==> config.mk <==
export PLATFORM = ihp-sg13g2
export DESIGN_NAME = serial_tx_shift_ctrl
export DESIGN_NICKNAME = d
export VERILOG_FILES = /design/src/rtl/serial_tx_pkg.sv /design/src/rtl/piso_shift_reg.sv /design/src/rtl/serial_tx_shift_ctrl.sv
export SDC_FILE = /design/constraint.sdc
export NUM_CORES = 1
export LEC_CHECK = 0
export BUFFER_PORTS_ARGS = -buffer_cell sg13g2_buf_2
export CAP_MARGIN = 20
export CORE_AREA = 18 18 81 84
export CTS_CLUSTER_SIZE = 7
export DETAILED_ROUTE_END_ITERATION = 8
export DIE_AREA = 0 0 99 102
export SKIP_LAST_GASP = 1
export SLEW_MARGIN = 20
export SYNTH_ARGS = -nofsm -noshare
export SYNTH_HDL_FRONTEND = slang
export SYNTH_SLANG_ARGS = --single-unit
==> constraint.sdc <==
create_clock -name clk -period 2.8 [get_ports clk]
set_input_delay 0.28 -clock clk [delete_from_list [all_inputs] [get_ports clk]]
set_output_delay 0.28 -clock clk [all_outputs]
set_load 0.01 [all_outputs]
==> src/rtl/serial_tx_pkg.sv <==
// Shared types and constants for the LSB-first serializer.
// Optional feature macro: SERIAL_TX_PARITY_EN appends an even-parity bit to every frame.
package serial_tx_pkg;

  typedef enum logic {
    IDLE  = 1'b0,
    SHIFT = 1'b1
  } state_e;

`ifdef SERIAL_TX_PARITY_EN
  localparam int unsigned PARITY_BITS = 1;
`else
  localparam int unsigned PARITY_BITS = 0;
`endif

  // Bit-index counter width; always wide enough for the parity slot at index n.
  function automatic int unsigned cw_of(input int unsigned n);
    return $clog2(n + 1);
  endfunction

  // Bit periods per frame for an n-bit data word.
  function automatic int unsigned frame_len(input int unsigned n);
    return n + PARITY_BITS;
  endfunction

endpackage

==> src/rtl/piso_shift_reg.sv <==
// N-bit parallel-load, right-shift register (MSB filled with 0).
// Ports: clk, reset (sync, active-high), load_i (priority over shift_i),
//        shift_i, d_i (parallel word), lsb_o (current bit 0).
module piso_shift_reg #(
  parameter int unsigned N = 8
) (
  input  logic         clk,
  input  logic         reset,
  input  logic         load_i,
  input  logic         shift_i,
  input  logic [N-1:0] d_i,
  output logic         lsb_o
);

  logic [N-1:0] q_q, q_d;

  // Next-value select: load wins over shift.
  always_comb begin
    q_d = q_q;
    if (load_i) begin
      q_d = d_i;
    end else if (shift_i) begin
      q_d = {1'b0, q_q[N-1:1]};
    end
  end

  always_ff @(posedge clk) begin
    if (reset) begin
      q_q <= '0;
    end else begin
      q_q <= q_d;
    end
  end

  assign lsb_o = q_q[0];

endmodule

==> src/rtl/serial_tx_shift_ctrl.sv <==
// Valid/ready-fed LSB-first serializer controller paced by bit_tick.
// Optional feature macro: SERIAL_TX_PARITY_EN (even parity bit at bit_idx = N).
// Ports: clk, reset (sync, active-high); in_data/in_valid/in_ready word handshake;
//        bit_tick shift enable; so/so_valid serial bit; busy frame in progress;
//        done one-cycle end-of-frame pulse; bit_idx index of bit on so.
module serial_tx_shift_ctrl
  import serial_tx_pkg::*;
#(
  parameter  int unsigned N  = 8,
  localparam int unsigned CW = cw_of(N)
) (
  input  logic          clk,
  input  logic          reset,
  input  logic [N-1:0]  in_data,
  input  logic          in_valid,
  output logic          in_ready,
  input  logic          bit_tick,
  output logic          so,
  output logic          so_valid,
  output logic          busy,
  output logic          done,
  output logic [CW-1:0] bit_idx
);

  localparam int unsigned LAST = frame_len(N) - 1;

  state_e        state_q, state_d;
  logic [CW-1:0] bit_idx_q, bit_idx_d;
  logic          done_q, done_d;
  logic          load, shift;
  logic          sr_lsb;
  logic          last_bit;
  logic          ser_bit;

  piso_shift_reg #(.N(N)) u_sr (
    .clk     (clk),
    .reset   (reset),
    .load_i  (load),
    .shift_i (shift),
    .d_i     (in_data),
    .lsb_o   (sr_lsb)
  );

  assign last_bit = (bit_idx_q == CW'(LAST));

  // Only input-to-output combinational path: ready opens on the last-bit tick.
  assign in_ready = (state_q == IDLE) || ((state_q == SHIFT) && last_bit && bit_tick);

`ifdef SERIAL_TX_PARITY_EN
  logic par_q;

  // Parity captured at accept so the data register can keep shifting freely.
  always_ff @(posedge clk) begin
    if (reset) begin
      par_q <= 1'b0;
    end else if (load) begin
      par_q <= ^in_data;
    end
  end

  assign ser_bit = (bit_idx_q == CW'(N)) ? par_q : sr_lsb;
`else
  assign ser_bit = sr_lsb;
`endif

  // Next-state, counter and register control.
  always_comb begin
    state_d   = state_q;
    bit_idx_d = bit_idx_q;
    done_d    = 1'b0;
    load      = 1'b0;
    shift     = 1'b0;
    case (state_q)
      IDLE: begin
        if (in_valid) begin
          load      = 1'b1;
          state_d   = SHIFT;
          bit_idx_d = '0;
        end
      end
      SHIFT: begin
        if (bit_tick) begin
          if (last_bit) begin
            done_d    = 1'b1;
            bit_idx_d = '0;
            if (in_valid) begin
              load = 1'b1;
            end else begin
              state_d = IDLE;
            end
          end else begin
            shift     = 1'b1;
            bit_idx_d = bit_idx_q + CW'(1);
          end
        end
      end
    endcase
  end

  always_ff @(posedge clk) begin
    if (reset) begin
      state_q   <= IDLE;
      bit_idx_q <= '0;
      done_q    <= 1'b0;
    end else begin
      state_q   <= state_d;
      bit_idx_q <= bit_idx_d;
      done_q    <= done_d;
    end
  end

  assign so       = (state_q == SHIFT) & ser_bit;
  assign so_valid = (state_q == SHIFT);
  assign busy     = (state_q == SHIFT);
  assign done     = done_q;
  assign bit_idx  = bit_idx_q;

endmodule

======== Yosys cells after proc, flatten, opt, wreduce, memory -nomap -nowiden ========
Cells that the tools add are included.
cells by class
  equality and inequality tests ........... 3
  add/subtract/negate cells ............... 1
  muxes and demuxes ....................... 17
  bitwise logic cells ..................... 3
  reductions and logical operators ........ 6
operator list
  operator                                                          number
  8-bit two-way mux                                                 2
  4-bit two-way mux                                                 3
  1-bit two-way mux                                                 9
  4-bit one-hot mux with 2 select lines                             1
  4-bit by 1-bit adder with 4-bit output (second input constant)    1
  4-bit by 3-bit == test with 1-bit output (second input constant)  1
  2-bit != test (second input constant)                             2
  1-bit one-hot mux with 2 select lines                             2
  3-bit OR reduction                                                1
  1-bit logical AND                                                 2
  1-bit NOT                                                         2
  2-bit AND reduction                                               1
  2-bit nonzero test                                                1
  1-bit AND                                                         1
  1-bit logical OR                                                  1
storage, ports and cells
  output and inout port bits .............. 9
  bits of input ports ..................... 12
  logic and storage cells ................. 34
  flip-flop bits (word level) ............. 14

======== Logic depth before layout (Yosys ltp) ========
Gate-level depths: netlist of run 1.
  depth in word-level cells ............... 6
  gate-level depth with buffers ........... 6
  depth with buffers taken out ............ 4

======== Hierarchy ========
Synthesis of run 1 repeated with hierarchy kept, for this count alone.
unflattened totals
  cells, all modules ...................... 87
  area total of the unflattened synthesis .. 1,431.5 um^2
by module, submodules not included
  module                cells an instance  sequential area each (um^2)  times used  area each (um^2)
  piso_shift_reg        43                 391.9                        1           796.5
  serial_tx_shift_ctrl  44                 293.9                        1           635.0

======== Worst setup path before layout of run 1 ========
OpenSTA, ideal clock, no wires.
  kind .................................... input-to-reg
  from .................................... input bit_tick
  to ...................................... register u_sr.q_q[7]
  required time ........................... 2,677 ps
  library setup time ...................... 123 ps
  stages .................................. 4
  arrival time ............................ 840 ps
  path slack .............................. 1,837 ps
  buffers on the path ..................... 0
  cell sequence ........................... nand3_1 -> o21ai_1 -> nand2_1 -> a21oi_1
on the way
  word-level cells in the longest chain between the ends .. 3
  elaborated cells on any way between the ends .. 6
  those cells by class .................... mux: 5; reduce/logical: 1
ends and longest elaborated chain
  what                                                                               RTL line                    RTL
  start, declared                                                                    serial_tx_shift_ctrl.sv:17  input logic bit_tick,
  1-bit two-way mux                                                                  serial_tx_shift_ctrl.sv:82  if (bit_tick) begin
  1-bit one-hot mux with 2 select lines / 1-bit two-way mux (equally long branches)  serial_tx_shift_ctrl.sv:73  case (state_q)
  8-bit two-way mux / 2-bit nonzero test (equally long branches)                     --
  end signal, assigned                                                               piso_shift_reg.sv:31        q_q <= q_d;
  end, declared                                                                      piso_shift_reg.sv:15        logic [N-1:0] q_q, q_d;
Parallel ways exist; a longest one is shown, timed or not.
A chain may end at the register's enable or synchronous reset.

======== Final worst setup path of run 1 ========
  from .................................... register bit_idx_q[0] (netlist: bit_idx[0])
  to ...................................... output in_ready
on the way
  word-level cells in the longest chain between the ends .. 4
ends and longest elaborated chain
  what                                      RTL line                     RTL
  start, declared                           serial_tx_shift_ctrl.sv:28   logic [CW-1:0] bit_idx_q, bit_idx_d;
  start signal, assigned                    serial_tx_shift_ctrl.sv:107  bit_idx_q <= bit_idx_d;
  4-bit by 3-bit == test with 1-bit output  serial_tx_shift_ctrl.sv:44   assign last_bit = (bit_idx_q == CW'(LAST));
  1-bit logical AND (2 in series)           serial_tx_shift_ctrl.sv:47   assign in_ready = (state_q == IDLE) || ((state_q == SHIFT) && last_bit && bit_tick);
  1-bit logical OR                          serial_tx_shift_ctrl.sv:47
  end, declared                             serial_tx_shift_ctrl.sv:16   output logic in_ready,
No other way between the ends.

==> metrics.yaml, run 1 <==
status:
  status: "finished clean"
synthesis:
  synth.most_common_cell: "inv_1"
  ys_ff_latch: 14
  ys_seq_area_share_pct: 52.9
  synthTopCellsByCount: "18 x inv_1, 14 x dfrbpq_1, 13 x o21ai_1, 7 x a221oi_1, 6 x a21oi_1"
  syn_area_um2: 1300
  ys_types: 17
  synthTopCellsByArea: "dfrbpq_1 53%, o21ai_1 9.1%, a221oi_1 7.8%"
  syn_inst: 84
  yosysTopAreaCell: "dfrbpq_1"
  synth.avg_cell_area_um2: 15.4
  ys_warn_count: 1
  ys.flop_type: "dfrbpq_1"
  synth_top_area_share_pct: 52.9
routing:
  wl_metal3_mm: 1.10
  wl_metal2_mm: 1.21
  drc_errors: 0
  drt_wl_total_mm: 2.38
  final_antenna_net_count: 0
  routed-wl-metal4_um: 65
  drt_first_iter_violations: 64
  first_pass_iters: 4
  post_drt_wl_per_cell_um: 20.2
  num_vias: 638
  avgViaCountPerCell: 5.41
worst_setup_path:
  cp_top_family: "flip-flops"
  endpoint_kind: "primary output"
  path_cells: "nand3_1 > o21ai_1 > buf_2"
  worst-path-buf-inv: 1
  path_class: "reg -> out"
  worstPathArrival_ps: 900
  crit_fanout: 7
  crit_slowest_cell: "dfrbpq_1"
  cp-start-kind: "flip-flop"
  cp.required_ps: 2520
  max_stage_delay_ps: 270
power_and_ir_drop:
  p_per_area_nw_per_um2: 241
  vdd_ir_drop_max_uv: 1150
  p_leak_nw: 155
run:
  maxCapViolCount: 0
timing:
  setup_tns_ps: 0
  worst_slack_ps: 1620
  final.min_clock_period_ps: 1180
  final_max_slew_viol_count: 0
  setup_viol: 0
  fmax_mhz: 847
  period_share_pct: 42.2
  skew_ps: 4.52
  slew_headroom_pct: 84.0
  hold_viol: 0
  rsz0062_at_grt: "no"
  worst_slew_pin_slew_ps: 400
  drv_fanout: 0
clock_network:
  cts_tree: "built"
  clock_latency_ps: 170
  cts_root_buf: "buf_2"
  h-tree-depth: 1
  post_cts_resized: 0
  cts_hold_buf: 0
  cts_sinks: 14
  cts_buffer_depth: 2
  cts_buffers: 3
  postCtsSetupRepairBufs: 0
  clk_pin_slew_worst_paths_ps: 80
global_routing:
  grt_use_metal4_pct: 0
  grt_remaining_overflow: 0
  grt_use_metal3_pct: 5.50
  grt_busiest_layer: "Metal2"
  grt_use_total_pct: 3.58
  antenna_found_initial: 0
  grt_use_metal2_pct: 9.17
  grt_start_max_net_pins: 9
  grt_pass1_vias: 662
  grt_pass1_wl_mm: 3.96
placed_design:
  gp_congestion: 0.473
  dp_hpwl_mm: 1.84
  dp_slack_ps: 1580
  post-place-cells: 115
  io_buffer_count: 20
floorplan:
  die_x_um: 99
  initial_core_util_pct: 32.3
  die-height_um: 102
  ios: 21
  tapCellCount: 0
  die-area_um2: 10100
  coreArea_um2: 4010
  rows: 17
cells_and_area:
  layout-drive-gt1-share_pct: 19.5
  syn_to_final_growth_pct: 21.8
  fin_nets: 132
  final_cells: 118
  insertedDiodeCount: 0
  n_fill_cell: 272
min_path:
  hold_path_class: "in -> reg"
## layout make-up
cell class / instances / area (um^2) / share of cell area (%)
Inverter: 18 / 98.0 / 6.21
Tie cell: 14 / 102 / 6.44
Clock buffer: 3 / 27.2 / 1.72
Timing Repair Buffer: 22 / 196 / 12.4
Multi-Input combinational cell: 47 / 470 / 29.8
Sequential cell: 14 / 686 / 43.4
## cells by family after synthesis
| kind of cell | share of synthesized area [%] |
|---|---|
| AO/OA/AOI/OAI | 21.1 |
| buffers and inverters | 10.2 |
| AND/OR/NAND/NOR | 15.1 |
| flip-flops | 52.9 |
| other | 0.560 |
## per-layer routing
metal / vias up / part of all wire (%)
Metal2: 273 / 51
Metal1: 348 / -
Metal3: 17 / 46
Metal5: - / 0
Metal4: 0 / 2.7
## flip-flops by register name (all words and copies together), names as in the netlist
name,count
u_sr.q_q,8
bit_idx,4
busy,1
done,1
## metrics by stage
stage | utilization (%) | hold WS, ps | area [um^2] | total power [mW]
global route | 39.4 | 252 | 1580 | 0.397
CTS | 39.4 | 259 | 1580 | 0.385
floorplan | - | 272 | 1390 | 0.312
finish | 39.4 | 266 | 1580 | 0.380
detailed placement | 38.7 | 292 | 1550 | 0.327
global placement | 38.7 | 291 | 1550 | 0.326
## power by group
group | switching, mW | internal [mW] | total [mW]
Clock | 0.0380 | 0.0216 | 0.0597
Combinational | 0.0203 | 0.0143 | 0.0346
Sequential | 0.00495 | 0.281 | 0.286
## final timing paths
| kind | cells after the start | start | endpoint | slack (ps) |
|---|---|---|---|---|
| worst max-delay path | 3 | bit_idx[0] | in_ready | 1620 |
| worst min-delay path | 2 | reset | busy | 270 |
| worst max register to register | 4 | bit_idx[0] | u_sr.q_q[7] | 1640 |
| worst min register to register | 2 | u_sr.q_q[7] | u_sr.q_q[7] | 310 |
## cell usage in the layout, fill, tap and decap left out, types with 2 or more instances in the layout
cell,n
buf_2,23
inv_1,18
a21oi_1,6
nand2b_1,3
nand3_1,3
nor2_1,3
a221oi_1,7
dfrbpq_1,14
nand2_1,4
tiehi,14
and2_1,2
buf_1,2
o21ai_1,13
nand3b_1,3
Note: power is estimated with default switching activity, not from simulation.
==> run 2, diff against run 1 <==
--- a/config.mk
+++ b/config.mk
@@ -5,6 +5,7 @@
 export SDC_FILE = /design/constraint.sdc
 export NUM_CORES = 1
 export LEC_CHECK = 0
+export ABC_AREA = 1
 export BUFFER_PORTS_ARGS = -buffer_cell sg13g2_buf_2
 export CAP_MARGIN = 20
 export CORE_AREA = 18 18 81 84
==> constraint.sdc (replaced) <==
create_clock -name clk -period 1 [get_ports clk]
set_input_delay 0.1 -clock clk [delete_from_list [all_inputs] [get_ports clk]]
set_output_delay 0.1 -clock clk [all_outputs]
set_load 0.01 [all_outputs]
==> metrics.yaml, run 2 <==
run:
  maxCapViolCount: 0  # unchanged
cells_and_area:
  n_fill_cell: 273  # +0.37%
  insertedDiodeCount: 0  # unchanged
  final_cells: 145  # +23%
  top_register: "u_sr.q_q"
  fin_util_pct: 45.8  # +6.4 points
  layout_common_cells: "23 x buf_2, 15 x nand2_1, 14 x tiehi"
  final_common_cell: "buf_2"
  layout-drive-gt1-share_pct: 32.4  # +13 points
  largest_reg_flops: 8  # unchanged
  final_area_um2: 1840  # +16%
  fin_nets: 159  # +20%
  syn_to_final_growth_pct: 29.1
timing:
  slew_headroom_pct: 93.4  # +9.4 points
  fmax_mhz: 1060
  skew_ps: 3.83  # -0.693 ps
  rsz0062_at_grt: "yes"
  hold_viol: 0  # unchanged
  period_share_pct: 94.4
  setup_tns_ps: 0  # unchanged
  setup_viol: 0  # unchanged
  worst_slack_ps: 56.4  # -1560 ps
  final_max_slew_viol_count: 0  # unchanged
  final.min_clock_period_ps: 944
  drv_fanout: 0  # unchanged
  worst_slew_pin_slew_ps: 165  # -235 ps
  whs_ps: 107  # -158 ps
synthesis:
  ys.flop_type: "dfrbpq_1"
  yosysTopAreaCell: "dfrbpq_1"
  ys_ff_latch: 14  # unchanged
  syn_inst: 102  # +21%
  synthTopCellsByCount: "21 x nand2_1, 14 x dfrbpq_1, 12 x a21oi_1, 12 x inv_1, 12 x nor2b_1"
  synth.most_common_cell: "nand2_1"
  synth.avg_cell_area_um2: 13.9  # -9.6%
  syn_area_um2: 1420  # +9.8%
  synthTopCellsByArea: "dfrbpq_1 48%, nand2_1 11%, a21oi_1 7.7%"
  ys_seq_area_share_pct: 48.2  # -4.7 points
  synth_top_area_share_pct: 48.2  # -4.7 points
  ys_warn_count: 1  # unchanged
  ys_types: 18  # +1
worst_setup_path:
  path_cells: "inv_4 > nand2_2 > nor2_2 > nand2_2 > nand2_2 > buf_8 > buf_8"
  crit_fanout: 8  # +1
  path_class: "reg -> out"
  worstPathArrival_ps: 840  # -60 ps
  cp_num_cells: 7  # +4
  path_common_cell: "nand2_2"
  cp_top_family: "simple AND/OR/NAND/NOR gates"
  reg2reg_depth: 9  # +5
  worst-path-buf-inv: 3  # +2
  crit_slowest_cell: "dfrbpq_2"
  cp.required_ps: 900  # -1620 ps
  endpoint_kind: "primary output"
  max_stage_delay_ps: 210  # -60 ps
  cp-start-kind: "flip-flop"
clock_network:
  clock_latency_ps: 170  # about the same
  cts_buffers: 3  # unchanged
  cts_root_buf: "buf_2"
  cts_hold_buf: 0  # unchanged
  cts_tree: "built"
  clk_pin_slew_worst_paths_ps: 80  # about the same
  h-tree-depth: 1  # unchanged
  cts_sinks: 14  # unchanged
  cts_buffer_depth: 2  # unchanged
floorplan:
  initial_core_util_pct: 35.5  # +3.2 points
  die_x_um: 99  # unchanged
  rows: 17  # unchanged
  tapCellCount: 0  # unchanged
  ios: 21  # unchanged
  die-height_um: 102  # unchanged
  die-area_um2: 10100  # unchanged
  coreArea_um2: 4010  # unchanged
routing:
  routed-wl-metal4_um: 22  # -66%
  num_vias: 703  # +10%
  wl_metal3_mm: 1.24  # +13%
  drc_errors: 0  # unchanged
  post_drt_wl_per_cell_um: 18.8  # -6.9%
  drt_wl_total_mm: 2.72  # +14%
  final_antenna_net_count: 0  # unchanged
  drt_first_iter_violations: 33  # -48%
  avgViaCountPerCell: 4.85  # -10%
  wl_metal2_mm: 1.46  # +20%
  first_pass_iters: 2  # -2
power_and_ir_drop:
  p_per_area_nw_per_um2: 619  # +160%
  power.total_mw: 1.14  # +200%
  p_leak_nw: 140  # -10%
  vdd_ir_drop_max_uv: 3740  # +230%
global_routing:
  grt_start_max_net_pins: 9  # unchanged
  grt_use_total_pct: 3.94  # +0.37 points
  grt_remaining_overflow: 0  # unchanged
  grt_pass1_wl_mm: 4.40  # +11%
  grt_pass1_vias: 771  # +16%
  antenna_found_initial: 0  # unchanged
placed_design:
  post-place-cells: 138  # +20%
  dp_hpwl_mm: 2.13  # +16%
  placed_area_um2: 1720  # +11%
  io_buffer_count: 20  # unchanged
  gp_congestion: 0.489  # +3.5%
  dp_slack_ps: 51.9  # -1530 ps
min_path:
  min_path_cells: 2  # unchanged
  hold_path_class: "in -> reg"
status:
  status: "finished clean"
[run 2: power by group]
group | switching [mW] | internal [mW]
Sequential | 0.0138 | 0.792
Clock | 0.109 | 0.0605
Combinational | 0.0825 | 0.0788
Total | 0.205 | 0.931
[run 2: repair_timing]
action,in CTS,in global routing
setup buffers,0,4
resized for setup,2,14
cloned,0,0
pin swaps,0,2
setup endpoints to repair,1,9
[run 2: worst paths after layout]
check | startpoint | endpoint | slack (ps)
setup / recovery | bit_idx[3] | in_ready | 60
setup reg to reg | bit_idx[3] | u_sr.q_q[4] | 70
hold / removal | reset | busy | 110
hold reg to reg | u_sr.q_q[7] | u_sr.q_q[7] | 330
[run 2: kinds of logic (layout without fill, tap and decap cells)]
kind of cell | after synthesis | after routing | share of synthesized area, %
other cells | 1 | 14 | 0.510
buf+inv | 18 | 48 | 9.31
compound gates | 15 | 15 | 9.57
flops | 14 | 14 | 48.2
simple gates | 54 | 54 | 32.4
[run 2: area by class of cell]
class	instances	area [um^2]	area share (%)
inverter	14	92.5	5.04
tie	14	102	5.53
sequential	14	695	37.8
clock buffer	3	27.2	1.48
timing repair buffer	31	294	16.0
multi-input combinational	69	626	34.1
[run 2: metal layers]
metal / part of all wire [%] / track usage, %
Metal2: 53 / 9.17
Metal3: 46 / 6.80
Metal4: 0.81 / 0
Metal5: 0 / 0
